**src/rtl/ro_puf_pkg.sv**
```systemverilog
// ro_puf_pkg
// Shared definitions for the ring-oscillator PUF sequencer: the FSM state
// encoding, default sizing constants and a small helper used to size the
// phase timer.
package ro_puf_pkg;

    typedef enum logic [2:0] {
        IDLE,
        CLEAR,
        RUN,
        SETTLE,
        COMPARE,
        DONE
    } ro_puf_state_t;

    localparam int SEL_W_DEF   = 5;
    localparam int COUNT_W_DEF = 16;
    localparam int N_BITS_DEF  = 8;

    function automatic int max3(input int a, input int b, input int c);
        int m;
        m = (a > b) ? a : b;
        return (m > c) ? m : c;
    endfunction

endpackage

```
**src/rtl/ro_puf_pair_sel.sv**
```systemverilog
// ro_puf_pair_sel
// Combinational oscillator pair selection for pair index k.
//   challenge [2*SEL_W-1:0] : {base B, base A}
//   k         [K_W-1:0]     : pair index
//   sel_a     [SEL_W-1:0]   : (A + k) mod 2**SEL_W
//   sel_b     [SEL_W-1:0]   : (B + k) mod 2**SEL_W, bumped by one if it
//                             would select the same oscillator as sel_a
module ro_puf_pair_sel
    import ro_puf_pkg::*;
#(
    parameter int SEL_W = SEL_W_DEF,
    parameter int K_W   = 3
) (
    input  logic [2*SEL_W-1:0] challenge,
    input  logic [K_W-1:0]     k,
    output logic [SEL_W-1:0]   sel_a,
    output logic [SEL_W-1:0]   sel_b
);

    logic [SEL_W-1:0] base_a;
    logic [SEL_W-1:0] base_b;
    logic [SEL_W-1:0] k_ext;
    logic [SEL_W-1:0] raw_b;

    assign base_a = challenge[SEL_W-1:0];
    assign base_b = challenge[2*SEL_W-1:SEL_W];
    assign k_ext  = SEL_W'(k);

    // Additions are SEL_W wide, so the modulo wrap falls out of truncation.
    assign sel_a = base_a + k_ext;
    assign raw_b = base_b + k_ext;
    // Comparing an oscillator against itself carries no information.
    assign sel_b = (raw_b == sel_a) ? (sel_a + SEL_W'(1)) : raw_b;

endmodule

```
**src/rtl/ro_puf_ctrl.sv**
```systemverilog
// ro_puf_ctrl
// Sequencer for the ring-oscillator PUF datapath. For each of N_BITS pairs
// it selects two oscillators, clears the edge counters, gates the
// oscillators for WINDOW cycles, waits SETTLE_CYCLES, then shifts
// (count_a > count_b) into response[k].
//
// Ports
//   clk        : system clock
//   rst        : synchronous active-high reset
//   start      : evaluation request, honoured only in IDLE
//   challenge  : {base B, base A}, latched on start acceptance
//   count_a/_b : counter values from banks A/B, sampled only in COMPARE
//   sel_a/_b   : registered oscillator selects
//   ro_en      : oscillator enable
//   cnt_clr    : counter clear
//   busy       : evaluation in progress
//   done       : one-cycle pulse, response valid
//   response   : bit k from pair k, held until the next accepted start
//   unstable   : (RO_PUF_TIE_DETECT_EN only) bit k set when the two counts
//                of pair k differ by less than TIE_MARGIN
//
// Build option: define RO_PUF_TIE_DETECT_EN to add the unstable output and
// the TIE_MARGIN parameter.
//
// state   | meaning
// --------+-------------------------------------------------------------
// IDLE    | waiting for start
// CLEAR   | counters held in clear, selects loaded
// RUN     | oscillators enabled for the measurement window
// SETTLE  | oscillators gated, counts settling
// COMPARE | one cycle: record the bit for pair k, advance k
// DONE    | one cycle: raise done, drop busy, back to IDLE
//
// ro_en, cnt_clr and sel_* are decoded from the state being left, so each
// lags the state by one cycle. That keeps them pure flop outputs and makes
// the counts sampled in COMPARE follow SETTLE_CYCLES of gated oscillators.
module ro_puf_ctrl
    import ro_puf_pkg::*;
#(
    parameter int N_BITS        = N_BITS_DEF,
    parameter int SEL_W         = SEL_W_DEF,
    parameter int COUNT_W       = COUNT_W_DEF,
    parameter int WINDOW        = 256,
    parameter int CLR_CYCLES    = 2,
    parameter int SETTLE_CYCLES = 4
`ifdef RO_PUF_TIE_DETECT_EN
    ,
    parameter int TIE_MARGIN    = 4
`endif
) (
    input  logic                 clk,
    input  logic                 rst,
    input  logic                 start,
    input  logic [2*SEL_W-1:0]   challenge,
    input  logic [COUNT_W-1:0]   count_a,
    input  logic [COUNT_W-1:0]   count_b,
    output logic [SEL_W-1:0]     sel_a,
    output logic [SEL_W-1:0]     sel_b,
    output logic                 ro_en,
    output logic                 cnt_clr,
    output logic                 busy,
    output logic                 done,
    output logic [N_BITS-1:0]    response
`ifdef RO_PUF_TIE_DETECT_EN
    ,
    output logic [N_BITS-1:0]    unstable
`endif
);

    localparam int PH_MAX = max3(WINDOW, CLR_CYCLES, SETTLE_CYCLES);
    localparam int PH_W   = (PH_MAX > 1) ? $clog2(PH_MAX) : 1;
    localparam int K_W    = (N_BITS > 1) ? $clog2(N_BITS) : 1;

    localparam logic [PH_W-1:0] CLR_LD    = PH_W'(CLR_CYCLES - 1);
    localparam logic [PH_W-1:0] RUN_LD    = PH_W'(WINDOW - 1);
    localparam logic [PH_W-1:0] SETTLE_LD = PH_W'(SETTLE_CYCLES - 1);
    localparam logic [K_W-1:0]  K_LAST    = K_W'(N_BITS - 1);

    ro_puf_state_t      state;
    logic [PH_W-1:0]    timer;
    logic [K_W-1:0]     k;
    logic [2*SEL_W-1:0] chal_q;
    logic [SEL_W-1:0]   sel_a_nxt;
    logic [SEL_W-1:0]   sel_b_nxt;
    logic               tc;
    logic               cmp_bit;

    ro_puf_pair_sel #(
        .SEL_W (SEL_W),
        .K_W   (K_W)
    ) u_pair_sel (
        .challenge (chal_q),
        .k         (k),
        .sel_a     (sel_a_nxt),
        .sel_b     (sel_b_nxt)
    );

    assign tc      = (timer == '0);
    assign cmp_bit = (count_a > count_b);

`ifdef RO_PUF_TIE_DETECT_EN
    logic [COUNT_W-1:0] diff;
    logic               tie;

    assign diff = cmp_bit ? (count_a - count_b) : (count_b - count_a);
    assign tie  = (diff < COUNT_W'(TIE_MARGIN));
`endif

    always_ff @(posedge clk) begin
        if (rst) begin
            state    <= IDLE;
            timer    <= '0;
            k        <= '0;
            chal_q   <= '0;
            sel_a    <= '0;
            sel_b    <= '0;
            ro_en    <= 1'b0;
            cnt_clr  <= 1'b0;
            busy     <= 1'b0;
            done     <= 1'b0;
            response <= '0;
`ifdef RO_PUF_TIE_DETECT_EN
            unstable <= '0;
`endif
        end else begin
            cnt_clr <= (state == CLEAR);
            ro_en   <= (state == RUN);
            done    <= (state == DONE);
            if (state == CLEAR) begin
                sel_a <= sel_a_nxt;
                sel_b <= sel_b_nxt;
            end

            case (state)
                IDLE: begin
                    // While done is high we are in the DONE cycle as seen
                    // from outside; a held start is taken one cycle later.
                    if (start && !done) begin
                        chal_q   <= challenge;
                        k        <= '0;
                        response <= '0;
`ifdef RO_PUF_TIE_DETECT_EN
                        unstable <= '0;
`endif
                        busy     <= 1'b1;
                        timer    <= CLR_LD;
                        state    <= CLEAR;
                    end
                end
                CLEAR: begin
                    if (tc) begin
                        timer <= RUN_LD;
                        state <= RUN;
                    end else begin
                        timer <= timer - PH_W'(1);
                    end
                end
                RUN: begin
                    if (tc) begin
                        timer <= SETTLE_LD;
                        state <= SETTLE;
                    end else begin
                        timer <= timer - PH_W'(1);
                    end
                end
                SETTLE: begin
                    if (tc) begin
                        state <= COMPARE;
                    end else begin
                        timer <= timer - PH_W'(1);
                    end
                end
                COMPARE: begin
                    response[k] <= cmp_bit;
`ifdef RO_PUF_TIE_DETECT_EN
                    unstable[k] <= tie;
`endif
                    if (k == K_LAST) begin
                        state <= DONE;
                    end else begin
                        k     <= k + K_W'(1);
                        timer <= CLR_LD;
                        state <= CLEAR;
                    end
                end
                DONE: begin
                    busy  <= 1'b0;
                    state <= IDLE;
                end
                default: begin
                    state <= IDLE;
                end
            endcase
        end
    end

endmodule

```
**config.mk**
```make
export PLATFORM = ihp-sg13g2
export DESIGN_NAME = ro_puf_ctrl
export DESIGN_NICKNAME = d
export VERILOG_FILES = /design/src/rtl/ro_puf_pkg.sv /design/src/rtl/ro_puf_pair_sel.sv /design/src/rtl/ro_puf_ctrl.sv
export SDC_FILE = /design/constraint.sdc
export NUM_CORES = 1
export LEC_CHECK = 0
export BUFFER_PORTS_ARGS = -buffer_cell sg13g2_buf_2
export CELL_PAD_IN_SITES_DETAIL_PLACEMENT = 0
export CELL_PAD_IN_SITES_GLOBAL_PLACEMENT = 2
export CORE_MARGIN = 22
export CORE_UTILIZATION = 36
export DETAILED_ROUTE_END_ITERATION = 7
export HOLD_SLACK_MARGIN = 0.08
export PLACE_DENSITY = 0.88
export RECOVER_POWER = 50
export SYNTH_ARGS = -nofsm -noshare
export SYNTH_HDL_FRONTEND = slang
export SYNTH_HIERARCHICAL = 1
export SYNTH_SLANG_ARGS = --single-unit
```
**constraint.sdc**
```tcl
create_clock -name clk -period 2.1 [get_ports clk]
set_clock_uncertainty 0.2 [all_clocks]
set_input_delay 0.105 -clock clk [delete_from_list [all_inputs] [get_ports clk]]
set_output_delay 0.105 -clock clk [all_outputs]
set_load 0.02 [all_outputs]
```
==> impl_results.md <==
* RR Startpoint: k[0]
* Fin area at roughly 0.0069 sq mm
* Metal2 wire length at about 7000 um
* Busiest layer in global routing: Metal2
* R2r setup slk at 0.22 ns
* First-pass GRT wire length at around 18000 um
* Finished Core Util at 0.4403
* FF+latch count, synth at 46
* Unique cell type count in the Yosys netlist at 35
* WL per Instance at 21.07 um
* Status: finished, final reports clean
* WP buf/inv at 2
* Worst rel slew slack at 0.8723
* N_taps at 0
* Metal3 wire len at 4278 um
* Clk buf depth at 2
* GRT Overall Usage at 0.05465
* Routed WL at 11300 um
* Peak supply drop at roughly 7.3 mV
* Fill cell count at roughly 1000
* Pre-CTS setup slack at roughly 0.23 ns
* Number of global-route vias before repair at 2988
* Hold_buf cts at 18
* Remaining DRCs at 0
* Initial antenna violation count at 0
* Top delay family on crit path: simple AND/OR/NAND/NOR gates
* Mapped cell area at roughly 0.0058 sq mm
* Post-CTS Resized at 0
* Die Y at roughly 170 um
* Ant diodes at 0
* Pin count of the biggest net entering global routing at 9
* Slowest cell on the critical path: dfrbpq_1
* Hold Path Cell Cnt at 2
* CTS H-tree lvls at 3
* Crit-path max FO at 8
* Clk Latency, worst-skew pair at 0.23 ns
* Worst endpoint required time at 2.01 ns
* Crit. End Element: register
* Hold Path Class: register to register
* Max-fanout violation count at 0
* Lkg Pwr at about 0.57 uW
* Drt via density at roughly 5.4
* Max-slew violation count at 0
* HP Start: sel_a[0]
* PortBufs at 66
* Cells along the critical path: buf_1 > buf_1 > nand4_1 > nand4_1 > or2_1 > xor2_1 > xnor2_1 > nor3_2 > mux2_1 > nand2_1 > a21oi_1
* Metal2 Track Usage GR at 0.1518
* Slowest stage delay, CP at 0.22 ns
* Num CTS Buffers at 9
* Crit path from: k[0]
* Clk sink count at 46
* Slew of the pin with the lowest slew margin at approximately 0.32 ns
* Register Area at 0.002253 sq mm
* Hpwl dp at about 9100 um
* Multi-input gate area at roughly 0.003 sq mm
* Clk Tree Root Cell: buf_4
* Fmax achieved at between 0.5 and 0.6 GHz
* Power per Cell Area at 384.2 mW/mm^2
* Die width at ~170 um
* Layout area overhead at 20.23%
* Share of layout cells above drive strength 1 at 0.1101
* Core area at roughly 0.016 sq mm
* Worst EP arrival at between 1.5 and 2 ns
* Period minus WS final at 1.882 ns
* Total die area at roughly 0.029 sq mm
* Avg Cell Area, Syn at around 15 sq um
* Synth area leader: dfrbpq_1
* Max-cap viol count at 0
* CTS tree: done
* Worst-path clk slew at about 0.050 ns
* Final Hold Fails at 0
* DRT Pass-1 Iters at 4
* Final TNS setup at 0 ns
* Hold Crit Endpoint: sel_a[0]
* Post-CTS Setup Bufs at 0
* Metal3 usage at 0.07597
* Top-count cell post-synth: nand2_1
* RSZ-0062 raised after global routing: no
* Period utilization at 0.8960
* Metal4 Wirelength at approximately 160 um
* Worst setup SP type: register
* Synth top cells by count: nand2_1 (63), dfrbpq_1 (46), a21oi_1 (45), nor2_1 (22), nand3_1 (19)
* Antenna Nets Post-Route at 0
* Register area share after synthesis at 0.3908
* Ys Warns at 4
* Cell Area, Placed at 0.006546 sq mm
* I/O pin cnt at 67
* Slack of the critical path at 0.2184 ns
* Post-layout net count at 581
* DR vias at about 2900
* Synth top area cells: dfrbpq_1 (39%), nand2_1 (7.9%), a21oi_1 (7.1%), xnor2_1 (4.5%), xor2_1 (3.0%)
* Initial DRC count at ~110
* Initial core utilization at 0.3662
* Metal4 Resource Use GR at 0
* Reg2Reg Depth at 11
* GPL Wtd Cong at 0.5112
* Synth top area share at 0.3908
* Reg2reg end: sel_b[1]
* Gr ovfl total at 0
* Count of final setup violators at 0
* Kind of critical path: register to register
* Post-Syn Instances at between 300 and 400
* Most used DFF post-synth: dfrbpq_1
* Row Count at 33
==> per-layer routing <==
metal,part of all wire,vias up
Metal1,-,1627
Metal2,0.61,1262
Metal3,0.38,32
Metal4,0.015,0
Metal5,0,-
==> kinds of logic after synthesis <==
logic type | count (synthesis) | share of synthesized area
buffers and inverters | 39 | 0.07300
AND/OR/NAND/NOR | 190 | 0.2989
XOR/XNOR | 30 | 0.07552
AO/OA/AOI/OAI | 82 | 0.1447
other | 1 | 0.001259
flip-flops | 46 | 0.3908
multiplexers | 5 | 0.01573
==> worst min-delay path: cells and delay by family, from the launching register on <==
family | cells | cell delay [ns]
AOI/OAI and AO/OA | 1 | 0.05
DFF | 1 | 0.18
and+or+nand+nor | 1 | 0.03
==> worst max-delay path by stage <==
stage / slack [ns] / end / depth (start not counted)
final: 0.22 / sel_b[1] / 11
after CTS: 0.20 / chal_q[0] / 8
after detailed placement: 0.23 / sel_b[0] / 10
after floorplan: 0.42 / sel_b[2] / 10
after global placement: 0.27 / sel_b[1] / 10
after global routing: 0.02 / chal_q[1] / 8
==> report_power, final <==
group,switching (uW),internal (uW),total [uW]
clock network,200,161,361
logic,452,356,809
registers,99.0,1390,1490
total,751,1910,2660
==> final cells by class <==
type,count,area share
Inverter,17,0.01335
Clock buffer,9,0.01884
Tie cell,46,0.04815
Sequential cell,46,0.3250
Timing Repair Buffer,109,0.1489
Clock inverter,2,0.001570
Multi-Input combinational cell,307,0.4441
==> cell usage in the layout, fill, tap and decap left out, types with 7 or more instances in the layout <==
master,n
xnor2_1,18
nand2_1,63
buf_4,9
nand2b_1,12
nor3_1,7
a21oi_1,46
dlygate4sd3_1,18
nor2_1,22
a21o_1,10
inv_1,19
xor2_1,12
dfrbpq_1,46
o21ai_1,13
nor2b_1,13
and3_1,9
buf_1,48
nand3_1,19
nand3b_1,8
nand4_1,12
buf_2,43
tiehi,46
==> flip-flops by register name, summed over array words and instances, names as in the netlist <==
name	flops
state	3
sel_a	5
busy	1
chal_q	10
done	1
timer	8
ro_en	1
cnt_clr	1
k	3
response	8
sel_b	5
==> through the flow <==
stage                     instances  power (uW)  hold slack, ns
after global routing            536        2840          0.1193
after floorplan                 438        2111         0.01076
final                           536        2664         0.09937
after global placement          507        2290         0.07761
after detailed placement        507        2301         0.08098
after CTS                       536        2703          0.1039
(Power assumes the default switching activity.)
